This design was run with modified .lib files in place of the original ASAP7 PDK's. Gate delays, capacitances and power were changed (see the excerpt below), so these are not the results of the original ASAP7. The PDK's .lef, .gds and wire RC files are unchanged.

--- src/rtl/muldiv_unit.sv ---
// Iterative 32-cycle MULT/MULTU/DIV/DIVU engine with a private HI/LO pair.
// Signed operations run on magnitudes; the FIX cycle applies sign correction.
module muldiv_unit #(
  parameter int WIDTH = 32
) (
  input  logic             clk,
  input  logic             rst_n,
  input  logic             start,
  input  logic [1:0]       op,
  input  logic [WIDTH-1:0] a,
  input  logic [WIDTH-1:0] b,
  input  logic             hi_we,
  input  logic             lo_we,
  input  logic [WIDTH-1:0] wdata,
  output logic             busy,
  output logic             done,
  output logic [WIDTH-1:0] hi,
  output logic [WIDTH-1:0] lo,
  output logic [1:0]       dbg_state_o
);

  localparam int CW = $clog2(WIDTH);

  typedef enum logic [1:0] {
    IDLE = 2'd0,
    RUN  = 2'd1,
    FIX  = 2'd2
  } state_e;

  state_e             state_q, state_d;
  logic [CW-1:0]      cnt_q, cnt_d;
  logic [1:0]         op_q, op_d;
  logic               neg_q, neg_d;
  logic               a_neg_q, a_neg_d;
  logic               b_zero_q, b_zero_d;
  logic [WIDTH-1:0]   a_orig_q, a_orig_d;
  logic [2*WIDTH-1:0] acc_q, acc_d;
  logic [WIDTH-1:0]   mcand_q, mcand_d;
  logic [WIDTH-1:0]   rem_q, rem_d;
  logic [WIDTH-1:0]   hi_q, hi_d;
  logic [WIDTH-1:0]   lo_q, lo_d;
  logic               done_q, done_d;

  logic               a_sgn, b_sgn;
  logic [WIDTH-1:0]   a_mag, b_mag;
  logic [WIDTH:0]     msum;
  logic [WIDTH:0]     rshift, diff;
  logic [2*WIDTH-1:0] prod_fix;
  logic [WIDTH-1:0]   quot_fix, rem_fix;

  // Sign flags are only meaningful for the signed ops (op[0] = 1).
  assign a_sgn = op[0] & a[WIDTH-1];
  assign b_sgn = op[0] & b[WIDTH-1];
  assign a_mag = a_sgn ? -a : a;
  assign b_mag = b_sgn ? -b : b;

  assign msum   = {1'b0, acc_q[2*WIDTH-1:WIDTH]} + {1'b0, mcand_q};
  assign rshift = {rem_q, acc_q[WIDTH-1]};
  assign diff   = rshift - {1'b0, mcand_q};

  assign prod_fix = neg_q ? -acc_q : acc_q;
  assign quot_fix = neg_q ? -acc_q[WIDTH-1:0] : acc_q[WIDTH-1:0];
  assign rem_fix  = a_neg_q ? -rem_q : rem_q;

  always_comb begin
    state_d  = state_q;
    cnt_d    = cnt_q;
    op_d     = op_q;
    neg_d    = neg_q;
    a_neg_d  = a_neg_q;
    b_zero_d = b_zero_q;
    a_orig_d = a_orig_q;
    acc_d    = acc_q;
    mcand_d  = mcand_q;
    rem_d    = rem_q;
    hi_d     = hi_q;
    lo_d     = lo_q;
    done_d   = 1'b0;

    case (state_q)
      IDLE: begin
        if (start) begin
          state_d  = RUN;
          cnt_d    = '0;
          op_d     = op;
          neg_d    = a_sgn ^ b_sgn;
          a_neg_d  = a_sgn;
          b_zero_d = (b == '0);
          a_orig_d = a;
          rem_d    = '0;
          // Multiply keeps the multiplier in the low half; divide keeps the dividend there.
          acc_d    = {{WIDTH{1'b0}}, op[1] ? a_mag : b_mag};
          mcand_d  = op[1] ? b_mag : a_mag;
        end else begin
          if (hi_we) hi_d = wdata;
          if (lo_we) lo_d = wdata;
        end
      end

      RUN: begin
        if (!op_q[1]) begin
          if (acc_q[0]) acc_d = {msum, acc_q[WIDTH-1:1]};
          else          acc_d = {1'b0, acc_q[2*WIDTH-1:1]};
        end else begin
          if (!diff[WIDTH]) begin
            rem_d = diff[WIDTH-1:0];
            acc_d = {{WIDTH{1'b0}}, acc_q[WIDTH-2:0], 1'b1};
          end else begin
            rem_d = rshift[WIDTH-1:0];
            acc_d = {{WIDTH{1'b0}}, acc_q[WIDTH-2:0], 1'b0};
          end
        end
        cnt_d = cnt_q + 1'b1;
        if (cnt_q == CW'(WIDTH - 1)) state_d = FIX;
      end

      FIX: begin
        state_d = IDLE;
        done_d  = 1'b1;
        if (!op_q[1]) begin
          hi_d = prod_fix[2*WIDTH-1:WIDTH];
          lo_d = prod_fix[WIDTH-1:0];
        end else if (b_zero_q) begin
          hi_d = a_orig_q;
          lo_d = '1;
        end else begin
          hi_d = rem_fix;
          lo_d = quot_fix;
        end
      end

      default: state_d = IDLE;
    endcase
  end

  always_ff @(posedge clk or negedge rst_n) begin
    if (!rst_n) begin
      state_q  <= IDLE;
      cnt_q    <= '0;
      op_q     <= '0;
      neg_q    <= 1'b0;
      a_neg_q  <= 1'b0;
      b_zero_q <= 1'b0;
      a_orig_q <= '0;
      acc_q    <= '0;
      mcand_q  <= '0;
      rem_q    <= '0;
      hi_q     <= '0;
      lo_q     <= '0;
      done_q   <= 1'b0;
    end else begin
      state_q  <= state_d;
      cnt_q    <= cnt_d;
      op_q     <= op_d;
      neg_q    <= neg_d;
      a_neg_q  <= a_neg_d;
      b_zero_q <= b_zero_d;
      a_orig_q <= a_orig_d;
      acc_q    <= acc_d;
      mcand_q  <= mcand_d;
      rem_q    <= rem_d;
      hi_q     <= hi_d;
      lo_q     <= lo_d;
      done_q   <= done_d;
    end
  end

  assign busy        = (state_q != IDLE);
  assign done        = done_q;
  assign hi          = hi_q;
  assign lo          = lo_q;
  assign dbg_state_o = state_q;

endmodule

--- config.mk ---
export PLATFORM = asap7
export DESIGN_NAME = muldiv_unit
export DESIGN_NICKNAME = d
export VERILOG_FILES = /design/src/rtl/muldiv_unit.sv
export SDC_FILE = /design/constraint.sdc
export NUM_CORES = 1
export LEC_CHECK = 0
export ABC_AREA = 1
export BC_NLDM_LIB_FILES = /design/modified/asap7sc7p5t_AO_RVT_FF_nldm_211120.lib /design/modified/asap7sc7p5t_INVBUF_RVT_FF_nldm_220122.lib /design/modified/asap7sc7p5t_OA_RVT_FF_nldm_211120.lib /design/modified/asap7sc7p5t_SIMPLE_RVT_FF_nldm_211120.lib /design/modified/asap7sc7p5t_SEQ_RVT_FF_nldm_220123.lib
export BUFFER_PORTS_ARGS = -buffer_cell BUFx2_ASAP7_75t_R
export CAP_MARGIN = 25
export CORE_ASPECT_RATIO = 0.75
export CORE_MARGIN = 0.75
export CORE_UTILIZATION = 60
export CORNER = BC
export CTS_BUF_LIST = BUFx4_ASAP7_75t_R
export CTS_CLUSTER_SIZE = 30
export DETAILED_ROUTE_END_ITERATION = 8
export HOLD_SLACK_MARGIN = 8.0
export PLACE_DENSITY = 0.91
export SETUP_SLACK_MARGIN = 30.0
export SLEW_MARGIN = 20
export SYNTH_ARGS = -nofsm -noshare
export SYNTH_HDL_FRONTEND = slang
export SYNTH_SLANG_ARGS = --single-unit
--- constraint.sdc ---
# times in ps, capacitances in fF
create_clock -name clk -period 970 [get_ports clk]
set_input_delay 145.5 -clock clk [delete_from_list [all_inputs] [get_ports clk]]
set_output_delay 145.5 -clock clk [all_outputs]
set_load 5 [all_outputs]
--- asap7_excerpts/config.mk ---
# Excerpt of asap7/config.mk
# The design's config.mk overrides what is set with ?=.
export DONT_USE_CELLS          = *x1p*_ASAP7* *xp*_ASAP7*
export DONT_USE_CELLS          += SDF* ICG*
export IO_PLACER_H             ?= M4
export IO_PLACER_V             ?= M5
export PLACE_DENSITY ?= 0.60
export MIN_ROUTING_LAYER       ?= M2
export MIN_CLK_ROUTING_LAYER   ?= M4
export MAX_ROUTING_LAYER       ?= M7
--- asap7_excerpts/tech.lef ---
# Excerpt of asap7/lef/asap7_tech_1x_201209.lef
LAYER M1
  TYPE ROUTING ;
  DIRECTION VERTICAL ;
  PITCH 0.036 ;
  WIDTH 0.018 ;
END M1
LAYER M2
  TYPE ROUTING ;
  DIRECTION HORIZONTAL ;
  WIDTH 0.018 ;
  PITCH 0.045 0.036 ;
END M2
LAYER M3
  TYPE ROUTING ;
  DIRECTION VERTICAL ;
  PITCH 0.036 ;
  WIDTH 0.018 ;
END M3
LAYER M4
  TYPE ROUTING ;
  DIRECTION HORIZONTAL ;
  PITCH 0.048 ;
  WIDTH 0.024 ;
END M4
LAYER M5
  TYPE ROUTING ;
  DIRECTION VERTICAL ;
  PITCH 0.048 ;
  WIDTH 0.024 ;
END M5
LAYER M6
  TYPE ROUTING ;
  DIRECTION HORIZONTAL ;
  PITCH 0.064 ;
  WIDTH 0.032 ;
END M6
LAYER M7
  TYPE ROUTING ;
  DIRECTION VERTICAL ;
  PITCH 0.064 ;
  WIDTH 0.032 ;
  TYPE ROUTING ;
  DIRECTION VERTICAL ;
END M7
# Excerpt of asap7/lef/asap7sc7p5t_28_R_1x_220121a.lef
SITE asap7sc7p5t
  CLASS CORE ;
  SIZE 0.054 BY 0.270 ;
END asap7sc7p5t
--- asap7_excerpts/setRC.tcl ---
# Excerpt of asap7/setRC.tcl
# Resistance in kohm and capacitance in fF, per um of wire. Final timing uses extracted values instead.
set_layer_rc -layer M2 -resistance 4.62311E-02 -capacitance 1.84542E-01
set_layer_rc -layer M3 -resistance 3.63251E-02 -capacitance 1.53955E-01
set_layer_rc -layer M4 -resistance 2.03083E-02 -capacitance 1.89434E-01
set_layer_rc -layer M5 -resistance 1.93005E-02 -capacitance 1.71593E-01
set_layer_rc -layer M6 -resistance 1.18619E-02 -capacitance 1.76146E-01
set_layer_rc -layer M7 -resistance 1.25311E-02 -capacitance 1.47030E-01
set_wire_rc -signal -resistance 3.23151E-02 -capacitance 1.73323E-01
set_wire_rc -clock -resistance 5.13971E-02 -capacitance 1.44549E-01
--- asap7_excerpts/modified/cells.lib ---
/* modified .lib: these are not the original PDK's values */
/* An excerpt, not the whole library; the values are the modified ones that the flow read. Cells:
   for some kinds of gate, the type with the most instances after synthesis. It also covers part of
   the worst setup path after layout. Some of that path's arcs have their delay table, with only the
   index points near the path's slews and loads. Of an arc's conditions, only those that set its
   delay on the path are kept. The other tables are samples, cut to their first index points. All
   files have the units and conditions of the first. Everything else is left out. */
/* /design/modified/asap7sc7p5t_AO_RVT_FF_nldm_211120.lib (modified) */
library (asap7sc7p5t_AO_RVT_FF_nldm_211120) {
  delay_model : table_lookup;
  capacitive_load_unit (1,ff);
  leakage_power_unit : "1pW";
  time_unit : "1ps";
  voltage_unit : "1V";
  input_threshold_pct_fall : 50;
  input_threshold_pct_rise : 50;
  nom_voltage : 0.77;
  output_threshold_pct_fall : 50;
  output_threshold_pct_rise : 50;
  slew_lower_threshold_pct_fall : 10;
  slew_lower_threshold_pct_rise : 10;
  slew_upper_threshold_pct_fall : 90;
  slew_upper_threshold_pct_rise : 90;
  lu_table_template (delay_template_7x7_x1) {
    variable_1 : input_net_transition;
    variable_2 : total_output_net_capacitance;
  }
  cell (AO21x1_ASAP7_75t_R) {
    area : 0.08748;
    leakage_power () {
      value : 70.533;
    }
    pin (Y) {
      direction : output;
      function : "(A1 * A2) + (B)";
      max_capacitance : 46.08;
    }
    pin (A1) {
      direction : input;
      capacitance : 0.843211;
    }
    pin (A2) {
      direction : input;
      capacitance : 0.862475;
    }
    pin (B) {
      direction : input;
      capacitance : 0.86287;
    }
  }
  cell (AOI21x1_ASAP7_75t_R) {
    area : 0.11664;
    pin (Y) {
      direction : output;
      function : "(!A1 * !B) + (!A2 * !B)";
      max_capacitance : 23.04;
      timing () {
        related_pin : "A1";
        timing_sense : negative_unate;
        timing_type : combinational;
        cell_fall (delay_template_7x7_x1) {
          index_1 ("40, 80");
          index_2 ("1.44, 2.88, 5.76, 11.52");
          values ( \
            "21.6609, 28.3931, 39.369, 56.9421", \
            "27.2753, 35.8833, 50.2668, 73.1044" \
          );
        }
      }
    }
    pin (A1) {
      direction : input;
      capacitance : 1.68611;
    }
    pin (A2) {
      direction : input;
      capacitance : 1.48209;
    }
    pin (B) {
      direction : input;
      capacitance : 1.6886;
    }
  }
}
/* /design/modified/asap7sc7p5t_INVBUF_RVT_FF_nldm_220122.lib (modified) */
library (asap7sc7p5t_INVBUF_RVT_FF_nldm_211120) {
  lu_table_template (delay_template_7x7_x1) {
    variable_1 : input_net_transition;
    variable_2 : total_output_net_capacitance;
  }
  cell (BUFx2_ASAP7_75t_R) {
    area : 0.0729;
    leakage_power () {
      value : 55.6663;
    }
    pin (Y) {
      direction : output;
      function : "A";
      max_capacitance : 92.16;
      timing () {
        related_pin : "A";
        timing_sense : positive_unate;
        timing_type : combinational;
        cell_rise (delay_template_7x7_x1) {
          index_1 ("5, 10, 20");
          index_2 ("1.44, 2.88, 5.76");
          values ( \
            "16.4262, 19.3866, 24.636", \
            "18.4, 21.3528, 26.6054", \
            "21.8979, 24.8323, 30.0716" \
          );
        }
      }
    }
    pin (A) {
      direction : input;
      capacitance : 0.796318;
    }
  }
  cell (INVx1_ASAP7_75t_R) {
    area : 0.04374;
    leakage_power () {
      value : 29.3546;
    }
    pin (Y) {
      direction : output;
      function : "!A";
      max_capacitance : 46.08;
      timing () {
        related_pin : "A";
        timing_sense : negative_unate;
        timing_type : combinational;
        cell_rise (delay_template_7x7_x1) {
          index_1 ("10, 20, 40, 80, 160");
          index_2 ("1.44, 2.88, 5.76");
          values ( \
            "13.5972, 19.5117, 31.2911", \
            "17.9096, 24.9152, 36.7007", \
            "23.8486, 33.2331, 47.4433", \
            "32.2248, 44.7346, 63.8651", \
            "43.8732, 60.541, 86.6444" \
          );
        }
      }
    }
    pin (A) {
      direction : input;
      capacitance : 0.724739;
    }
  }
}
/* /design/modified/asap7sc7p5t_OA_RVT_FF_nldm_211120.lib (modified) */
library (asap7sc7p5t_OA_RVT_FF_nldm_211120) {
  lu_table_template (delay_template_7x7_x1) {
    variable_1 : input_net_transition;
    variable_2 : total_output_net_capacitance;
  }
  power_lut_template (power_template_7x7_x1) {
    variable_1 : input_transition_time;
    variable_2 : total_output_net_capacitance;
  }
  cell (OAI21x1_ASAP7_75t_R) {
    area : 0.11664;
    leakage_power () {
      value : 54.9448;
    }
    pin (Y) {
      direction : output;
      function : "(!A1 * !A2) + (!B)";
      max_capacitance : 46.08;
      timing () {
        related_pin : "A2";
        timing_sense : negative_unate;
        timing_type : combinational;
        cell_rise (delay_template_7x7_x1) {
          index_1 ("20, 40");
          index_2 ("0.72, 1.44, 2.88, 5.76");
          values ( \
            "15.0837, 18.1729, 23.8685, 34.346", \
            "18.8428, 22.6152, 29.2144, 40.8875" \
          );
        }
      }
      internal_power () {
        related_pin : "B";
        when : "(!A1 * A2)";
        rise_power (power_template_7x7_x1) {
          index_1 ("5, 10, 20");
          index_2 ("0.72, 1.44");
          values ( \
            "0.560414, 0.57125", \
            "0.547431, 0.55397", \
            "0.547586, 0.552549" \
          );
        }
      }
    }
    pin (A1) {
      direction : input;
      capacitance : 1.46227;
    }
    pin (A2) {
      direction : input;
      capacitance : 1.27313;
    }
    pin (B) {
      direction : input;
      capacitance : 1.62709;
    }
  }
}
/* /design/modified/asap7sc7p5t_SIMPLE_RVT_FF_nldm_211120.lib (modified) */
library (asap7sc7p5t_SIMPLE_RVT_FF_nldm_250407) {
  lu_table_template (delay_template_7x7) {
    variable_1 : input_net_transition;
    variable_2 : total_output_net_capacitance;
  }
  power_lut_template (power_template_7x7) {
    variable_1 : input_transition_time;
    variable_2 : total_output_net_capacitance;
  }
  cell (AND2x2_ASAP7_75t_R) {
    area : 0.08748;
    cell_leakage_power : 70.3699;
    leakage_power () {
      value : 70.3699;
    }
    pin (Y) {
      direction : output;
      function : "(A * B)";
      max_capacitance : 92.16;
      timing () {
        related_pin : "A";
        timing_sense : positive_unate;
        timing_type : combinational;
        cell_fall (delay_template_7x7) {
          index_1 ("80, 160, 320");
          index_2 ("1.44, 2.88");
          values ( \
            "59.2228, 63.8705", \
            "78.8116, 83.9835", \
            "108.129, 114.007" \
          );
        }
      }
    }
    pin (A) {
      direction : input;
      capacitance : 0.582493;
    }
    pin (B) {
      direction : input;
      capacitance : 0.594321;
    }
  }
  cell (FAx1_ASAP7_75t_R) {
    area : 0.20412;
    pin (CON) {
      direction : output;
      function : "(!A * !B) + (!A * !CI) + (!B * !CI)";
      max_capacitance : 46.08;
      timing () {
        related_pin : "CI";
        timing_sense : negative_unate;
        timing_type : combinational;
        when : "(A * !B)";
        cell_fall (delay_template_7x7) {
          index_1 ("10, 20, 40");
          index_2 ("0.72, 1.44, 2.88");
          values ( \
            "15.0507, 18.758, 25.9908", \
            "18.5677, 22.3921, 29.6446", \
            "23.3007, 28.3422, 36.8668" \
          );
        }
      }
    }
    pin (SN) {
      direction : output;
      function : "(A * B * !CI) + (A * !B * CI) + (!A * B * CI) + (!A * !B * !CI)";
      max_capacitance : 46.08;
    }
    pin (A) {
      direction : input;
      capacitance : 2.59497;
    }
    pin (B) {
      direction : input;
      capacitance : 2.84731;
    }
    pin (CI) {
      direction : input;
      capacitance : 2.09714;
    }
  }
  cell (MAJx2_ASAP7_75t_R) {
    area : 0.13122;
    cell_leakage_power : 127.088;
    leakage_power () {
      value : 127.088;
    }
    pin (Y) {
      direction : output;
      function : "(A * B) + (A * C) + (B * C)";
      max_capacitance : 92.16;
    }
    pin (A) {
      direction : input;
      capacitance : 0.838313;
    }
    pin (B) {
      direction : input;
      capacitance : 1.58839;
    }
    pin (C) {
      direction : input;
      capacitance : 1.36787;
    }
  }
  cell (NAND2x1_ASAP7_75t_R) {
    area : 0.08748;
    cell_leakage_power : 57.688;
    leakage_power () {
      value : 57.688;
    }
    pin (Y) {
      direction : output;
      function : "(!A) + (!B)";
      max_capacitance : 46.08;
      timing () {
        related_pin : "B";
        timing_sense : negative_unate;
        timing_type : combinational;
        cell_fall (delay_template_7x7) {
          index_1 ("10, 20, 40, 80");
          index_2 ("1.44, 2.88, 5.76");
          values ( \
            "12.714, 17.4849, 26.7255", \
            "15.7347, 21.8416, 31.561", \
            "19.3991, 27.477, 40.0824", \
            "23.2405, 34.0751, 50.9367" \
          );
        }
      }
    }
    pin (A) {
      direction : input;
      capacitance : 1.39188;
    }
    pin (B) {
      direction : input;
      capacitance : 1.39391;
    }
  }
  cell (NOR2x1_ASAP7_75t_R) {
    area : 0.08748;
    cell_leakage_power : 38.5332;
    leakage_power () {
      value : 38.5332;
    }
    pin (Y) {
      direction : output;
      function : "(!A * !B)";
      max_capacitance : 46.08;
      internal_power () {
        related_pin : "B";
        rise_power (power_template_7x7) {
          index_1 ("5, 10, 20");
          index_2 ("0.72, 1.44");
          values ( \
            "0.961582, 0.983804", \
            "0.936875, 0.955304", \
            "0.932509, 0.94186" \
          );
        }
      }
    }
    pin (A) {
      direction : input;
      capacitance : 1.27464;
    }
    pin (B) {
      direction : input;
      capacitance : 1.2919;
    }
  }
  cell (NOR3x1_ASAP7_75t_R) {
    area : 0.16038;
    pin (Y) {
      direction : output;
      function : "(!A * !B * !C)";
      max_capacitance : 46.08;
      timing () {
        related_pin : "B";
        timing_sense : negative_unate;
        timing_type : combinational;
        cell_rise (delay_template_7x7) {
          index_1 ("40, 80");
          index_2 ("2.88, 5.76, 11.52");
          values ( \
            "27.5462, 38.8344, 58.8495", \
            "33.6678, 47.4795, 70.4709" \
          );
        }
      }
    }
    pin (A) {
      direction : input;
      capacitance : 1.67922;
    }
    pin (B) {
      direction : input;
      capacitance : 1.63389;
    }
    pin (C) {
      direction : input;
      capacitance : 1.58792;
    }
  }
  cell (OR4x1_ASAP7_75t_R) {
    area : 0.10206;
    cell_leakage_power : 46.4373;
    leakage_power () {
      value : 46.4373;
    }
    pin (Y) {
      direction : output;
      function : "(A) + (B) + (C) + (D)";
      max_capacitance : 46.08;
      timing () {
        related_pin : "A";
        timing_sense : positive_unate;
        timing_type : combinational;
        cell_rise (delay_template_7x7) {
          index_1 ("5, 10, 20");
          index_2 ("0.72, 1.44, 2.88");
          values ( \
            "12.1836, 14.6992, 19.417", \
            "13.9244, 16.4431, 21.1746", \
            "16.3241, 18.8929, 23.6648" \
          );
        }
      }
    }
    pin (A) {
      direction : input;
      capacitance : 0.683207;
    }
    pin (B) {
      direction : input;
      capacitance : 0.638191;
    }
    pin (C) {
      direction : input;
      capacitance : 0.636827;
    }
    pin (D) {
      direction : input;
      capacitance : 0.655661;
    }
  }
  cell (TIEHIx1_ASAP7_75t_R) {
    area : 0.04374;
    cell_leakage_power : 0.588095;
    leakage_power () {
      value : 0.588095;
    }
    pin (H) {
      direction : output;
      function : "1";
    }
  }
  cell (XOR2x2_ASAP7_75t_R) {
    area : 0.16038;
    cell_leakage_power : 171.915;
    leakage_power () {
      value : 171.915;
    }
    pin (Y) {
      direction : output;
      function : "(A * !B) + (!A * B)";
      max_capacitance : 92.16;
      timing () {
        related_pin : "A";
        timing_sense : non_unate;
        timing_type : combinational;
        cell_rise (delay_template_7x7) {
          index_1 ("5, 10");
          index_2 ("1.44, 2.88, 5.76");
          values ( \
            "37.5534, 41.7563, 48.9109", \
            "39.9389, 44.1485, 51.3016" \
          );
        }
      }
    }
    pin (A) {
      direction : input;
      capacitance : 1.34437;
    }
    pin (B) {
      direction : input;
      capacitance : 1.46035;
    }
  }
}
/* /design/modified/asap7sc7p5t_SEQ_RVT_FF_nldm_220123.lib (modified) */
library (asap7sc7p5t_SEQ_RVT_FF_nldm_220123) {
  lu_table_template (delay_template_7x7) {
    variable_1 : input_net_transition;
    variable_2 : total_output_net_capacitance;
  }
  power_lut_template (passive_power_template_7x1) {
    variable_1 : input_transition_time;
  }
  cell (DFFASRHQNx1_ASAP7_75t_R) {
    area : 0.37908;
    leakage_power () {
      value : 183.044;
    }
    pin (QN) {
      direction : output;
      function : "IQN";
      max_capacitance : 46.08;
      timing () {
        related_pin : "CLK";
        timing_sense : non_unate;
        timing_type : rising_edge;
        cell_fall (delay_template_7x7) {
          index_1 ("20, 40, 80");
          index_2 ("1.44, 2.88, 5.76");
          values ( \
            "57.3106, 65.4068, 77.7344", \
            "62.6185, 70.703, 83.0405", \
            "69.669, 77.7581, 90.09" \
          );
        }
      }
    }
    pin (CLK) {
      direction : input;
      capacitance : 0.744665;
      internal_power () {
        when : "(!D * !RESETN * !SETN * !QN)";
        rise_power (passive_power_template_7x1) {
          index_1 ("5, 10, 20");
          values ( \
            "0.34788, 0.342846, 0.337971" \
          );
        }
      }
    }
    pin (D) {
      direction : input;
      capacitance : 0.922675;
    }
    pin (RESETN) {
      direction : input;
      capacitance : 1.18831;
    }
    pin (SETN) {
      direction : input;
      capacitance : 1.7234;
    }
    ff (IQN,IQNN) {
      clear : "!SETN";
      clocked_on : "CLK";
      next_state : "!D";
      preset : "!RESETN";
    }
  }
}
# results with the modified .lib
# --- The excerpt's cells in the synthesized netlist ---
synth_cell_usage:
  columns: ["cell_type", "n", "total_area_um2"]
  rows:
  - ["NOR2x1", 450, 39.366]
  - ["INVx1", 372, 16.271]
  - ["AO21x1", 310, 27.119]
  - ["OAI21x1", 274, 31.959]
  - ["DFFASRHQNx1", 236, 89.463]
  - ["NAND2x1", 221, 19.333]
  - ["AOI21x1", 183, 21.345]
  - ["BUFx2", 145, 10.570]
  - ["XOR2x2", 126, 20.208]
  - ["OR4x1", 106, 10.818]
  - ["AND2x2", 70, 6.124]
  - ["MAJx2", 45, 5.905]
  - ["NOR3x1", 34, 5.453]
  - ["FAx1", 2, 0.408]
  - ["TIEHIx1", 1, 0.044]
  - ["other types (31)", 452, 55.929]
  - ["all cells", 3027, 360.316]

# --- Cell delays on the worst setup path of the routed design ---
# With extracted wires. A load is pins plus wire; the timer also models wire resistance, so a delay can differ from the table's value at that load.
layout_launch:
  kind: "register to register"
  launch_clk_at_ps: 106.1
layout_arcs:
  columns: ["cell_type", "pins", "edges", "wire_delay_in_ps", "input_slew_ps", "load_cap_fF", "cell_delay_ps"]
  rows:
  - ["DFFASRHQNx1", "CLK to QN", "rise to fall", 0.0, 21.7, 4.83, 74.0]
  - ["INVx1", "A to Y", "fall to rise", 0.4, 49.0, 2.28, 31.6]
  - ["NAND2x1", "B to Y", "rise to fall", 0.2, 39.5, 1.93, 22.0]
  - ["INVx1", "A to Y", "fall to rise", 0.1, 36.0, 2.22, 27.4]
  - ["FAx1", "CI to CON", "rise to fall", 0.1, 34.5, 0.93, 23.4]
  - ["INVx1", "A to Y", "fall to rise", 0.1, 41.2, 3.23, 35.2]
  - ["NOR2x1", "A to Y", "rise to fall", 0.4, 45.1, 1.56, 23.5]
  - ["OAI21x1", "A1 to Y", "fall to rise", 0.1, 26.1, 5.59, 37.7]
  - ["NOR2x2", "A to Y", "rise to fall", 1.1, 57.7, 4.87, 29.8]
  - ["OAI21x1", "A2 to Y", "fall to rise", 1.1, 36.0, 5.45, 37.9]
  - ["AOI21x1", "A1 to Y", "rise to fall", 1.0, 57.5, 3.45, 33.9]
  - ["NOR3x1", "B to Y", "fall to rise", 0.6, 44.6, 6.15, 41.0]
  - ["NOR2x2", "A to Y", "rise to fall", 0.4, 61.1, 50.95, 103.9]
  - ["AND2x2", "A to Y", "fall to fall", 7.5, 193.4, 1.34, 84.5]
  - ["OAI21x1", "A2 to Y", "fall to rise", 0.1, 21.8, 1.23, 17.6]
layout_capture:
  t_arrival_ps: 742.8
  required_time_ps: 1059.9
  path_slack_ps: 317.1

# results with the modified .lib
==> impl_metrics.yaml <==
critical_path:
  cp_max_fo: 32
  r2r_slack_ps: 317
  crit_required_ps: 1060
  r2r_start: "mcand_q[0]$_DFFE_PN0P_"
  start_kind: "flop"
  worstSetupPathType: "reg -> reg"
  reg2regPathDepth: 14
  critPathCaptureType: "flop"
  cp.arrival_ps: 743
  r2r_end: "rem_q[2]$_DFFE_PN0P_"
grt:
  grt_pass1_wl_mm: 15.0
  grt_use_total: 0.178
  first_global_vias: 25800
  overflow: 0
  grt_util_m4: 0.110
  grt_max_degree: 74
  gr-usage-m2: 0.412
  grt_busiest_layer: "M2"
  grtUsagem3: 0.329
yosys:
  synth.avg_cell_area_sq_um: 0.119
  synth_seq_cells: 236
  synthArstFlopShare: 1.00
  netlist.area_leader.share: 0.248
  yosys.area.top_type: "DFFASRHQNx1"
  synth_top_cells_by_count: "NOR2x1 (450), INVx1 (372), AO21x1 (310)"
  synth_most_common_cell: "NOR2x1"
  netlist_area_sq_um: 360
  ys_warn_count: 1
  synth.distinct_cells: 46
  yosysSeqAreaShare: 0.248
  syn_inst: 3027
  synthFlopType: "DFFASRHQNx1"
  synth_area_leaders: "DFFASRHQNx1 (25%), NOR2x1 (11%), OAI21x1 (8.9%), AO21x1 (7.5%), AOI21x1 (5.9%)"
clocking:
  clockRootBuffer: "BUFx4"
  cts_tree: "done"
  cts_hold_buffers: 0
  clockBufferDepth: 3
  htreeDepth: 2
  cts_setup_buffers: 0
  cts_buffers: 39
  clkSinkCount: 236
  clk_pin_slew_worst_paths_ps: 22
  clk_latency_ps: 108
  cts_resized: 0
sta:
  post-route-min-period_ps: 653
  maxSlewHeadroom: 0.286
  setup_viol: 0
  min_period_over_period: 0.673
  max_freq_ghz: 1.53
  tightest_slew_ps: 229
  fin_setup_tns_ps: 0
  finalHoldViolCount: 0
  whs_ps: 39.2
  skew_ps: 10.4
  grt_setup_unrepaired: "false"
  maxSlewViolCount: 0
die:
  start_util: 0.606
  row_count: 78
  core_area_sq_um: 595
  die_x_um: 29.8
  die_y_um: 22.7
  design.die.area_sq_um: 677
  ios: 171
routing:
  drtAntennaViolNets: 0
  vias: 30100
  drc: 0
  dr.first_iter.drc_count: 913
  vias_per_cell: 8.47
  dr.pass1.iters: 6
  wl_mm: 10.3
  wl_per_cell_um: 2.89
cells_and_area:
  diodes: 0
  layout.nets: 3440
  area_growth_pct: 6.93
  design_area_sq_um: 385
  final_util: 0.648
  drive_gt1_frac: 0.223
  final.fill_count: 2917
run_status:
  status: "complete, no violations"
placement:
  placed_area_sq_um: 377
  io_buffers: 170
  place.gp.congestion: 0.663
  dp_hpwl_mm: 8.22
worst_hold_path:
  hp-class: "in -> async"
power_and_ir_drop:
  power_density_nw_per_um2: 13400
  ir_drop_mv: 5.32
  p_leak_nw: 172
flow_run:
  cap_violations: 0
## layout by cell type (no fill, tap or decap), types with 41 or more instances in the layout
master         n
XOR2x2       126
OR2x2         41
AND2x2        70
NAND2x1      221
TIEHIx1      236
NOR2x1       446
MAJx2         45
DFFASRHQNx1  236
BUFx2        169
AO21x1       309
OR4x1        106
XNOR2x2       44
OA21x2        92
OAI21x1      274
AO221x1       52
INVx1        383
AOI21x1      183
## power breakdown
group          switching (mW)  internal [mW]
logic                    2.14           1.75
clock network           0.188          0.133
registers               0.326          0.639
## metal layers
| layer | vias up | routed length [um] |
|---|---|---|
| M3 | 3564 | 4550 |
| M6 | 0 | 24 |
| M4 | 334 | 2540 |
| M2 | 15700 | 2910 |
| M7 | - | 0 |
| M5 | 12 | 255 |
| M1 | 10500 | - |
## flip-flops by register name (all words and copies together) (netlist names), 2 cells and up
name / cells
rem_q: 32
lo: 32
acc_q: 64
a_orig_q: 32
dbg_state_o: 2
cnt_q: 5
mcand_q: 32
hi: 32
## stage by stage
step	cells	total power, mW	setup WS [ps]
finish	3556	5.18	317
global route	3556	5.27	301
CTS	3547	5.08	331
detailed placement	3481	4.77	326
global placement	3481	4.73	331
floorplan	3262	4.36	468
## worst max-delay path: stages (launching register included)
cell and delay (ps):
DFFASRHQNx1 74, INVx1 32, NAND2x1 22, INVx1 27, FAx1 23, INVx1 35
NOR2x1 23, OAI21x1 38, NOR2x2 30, OAI21x1 38, AOI21x1 34, NOR3x1 41
NOR2x2 104, AND2x2 85, OAI21x1 18
## kinds of logic (layout without fill, tap and decap cells)
| family | after synthesis | in the layout | share of synthesized area |
|---|---|---|---|
| AO/OA/AOI/OAI | 989 | 989 | 0.303 |
| XOR/XNOR | 174 | 174 | 0.0776 |
| adder cells (fa/ha/maj) | 47 | 47 | 0.0175 |
| buffers and inverters | 560 | 658 | 0.0878 |
| flip-flops | 236 | 236 | 0.248 |
| other | 1 | 236 | 0.000121 |
| AND/OR/NAND/NOR | 1020 | 1020 | 0.266 |
## area by class of cell
class | instances | area (sq um) | area share
clock buffers | 40 | 4.08 | 0.0106
tie cells | 236 | 10.3 | 0.0268
multi-input cells | 2230 | 240 | 0.622
inverters | 385 | 17.2 | 0.0447
repair buffers | 207 | 17.6 | 0.0458
flip-flops and latches | 236 | 89.5 | 0.232
clock inverters | 26 | 1.30 | 0.00337
well taps | 196 | 5.72 | 0.0148
## how the worst max path moves through the flow
stage                                      start                       to  cells after the start
after floorplan           mcand_q[0]$_DFFE_PN0P_    rem_q[27]$_DFFE_PN0P_                     16
after global placement                     op[1]  mcand_q[24]$_DFFE_PN0P_                      7
after detailed placement                   op[1]  mcand_q[24]$_DFFE_PN0P_                      7
after CTS                 mcand_q[0]$_DFFE_PN0P_     rem_q[2]$_DFFE_PN0P_                     14
after global routing      mcand_q[0]$_DFFE_PN0P_     rem_q[2]$_DFFE_PN0P_                     14
final                     mcand_q[0]$_DFFE_PN0P_     rem_q[2]$_DFFE_PN0P_                     14
Note: power is estimated with default switching activity, not from simulation.
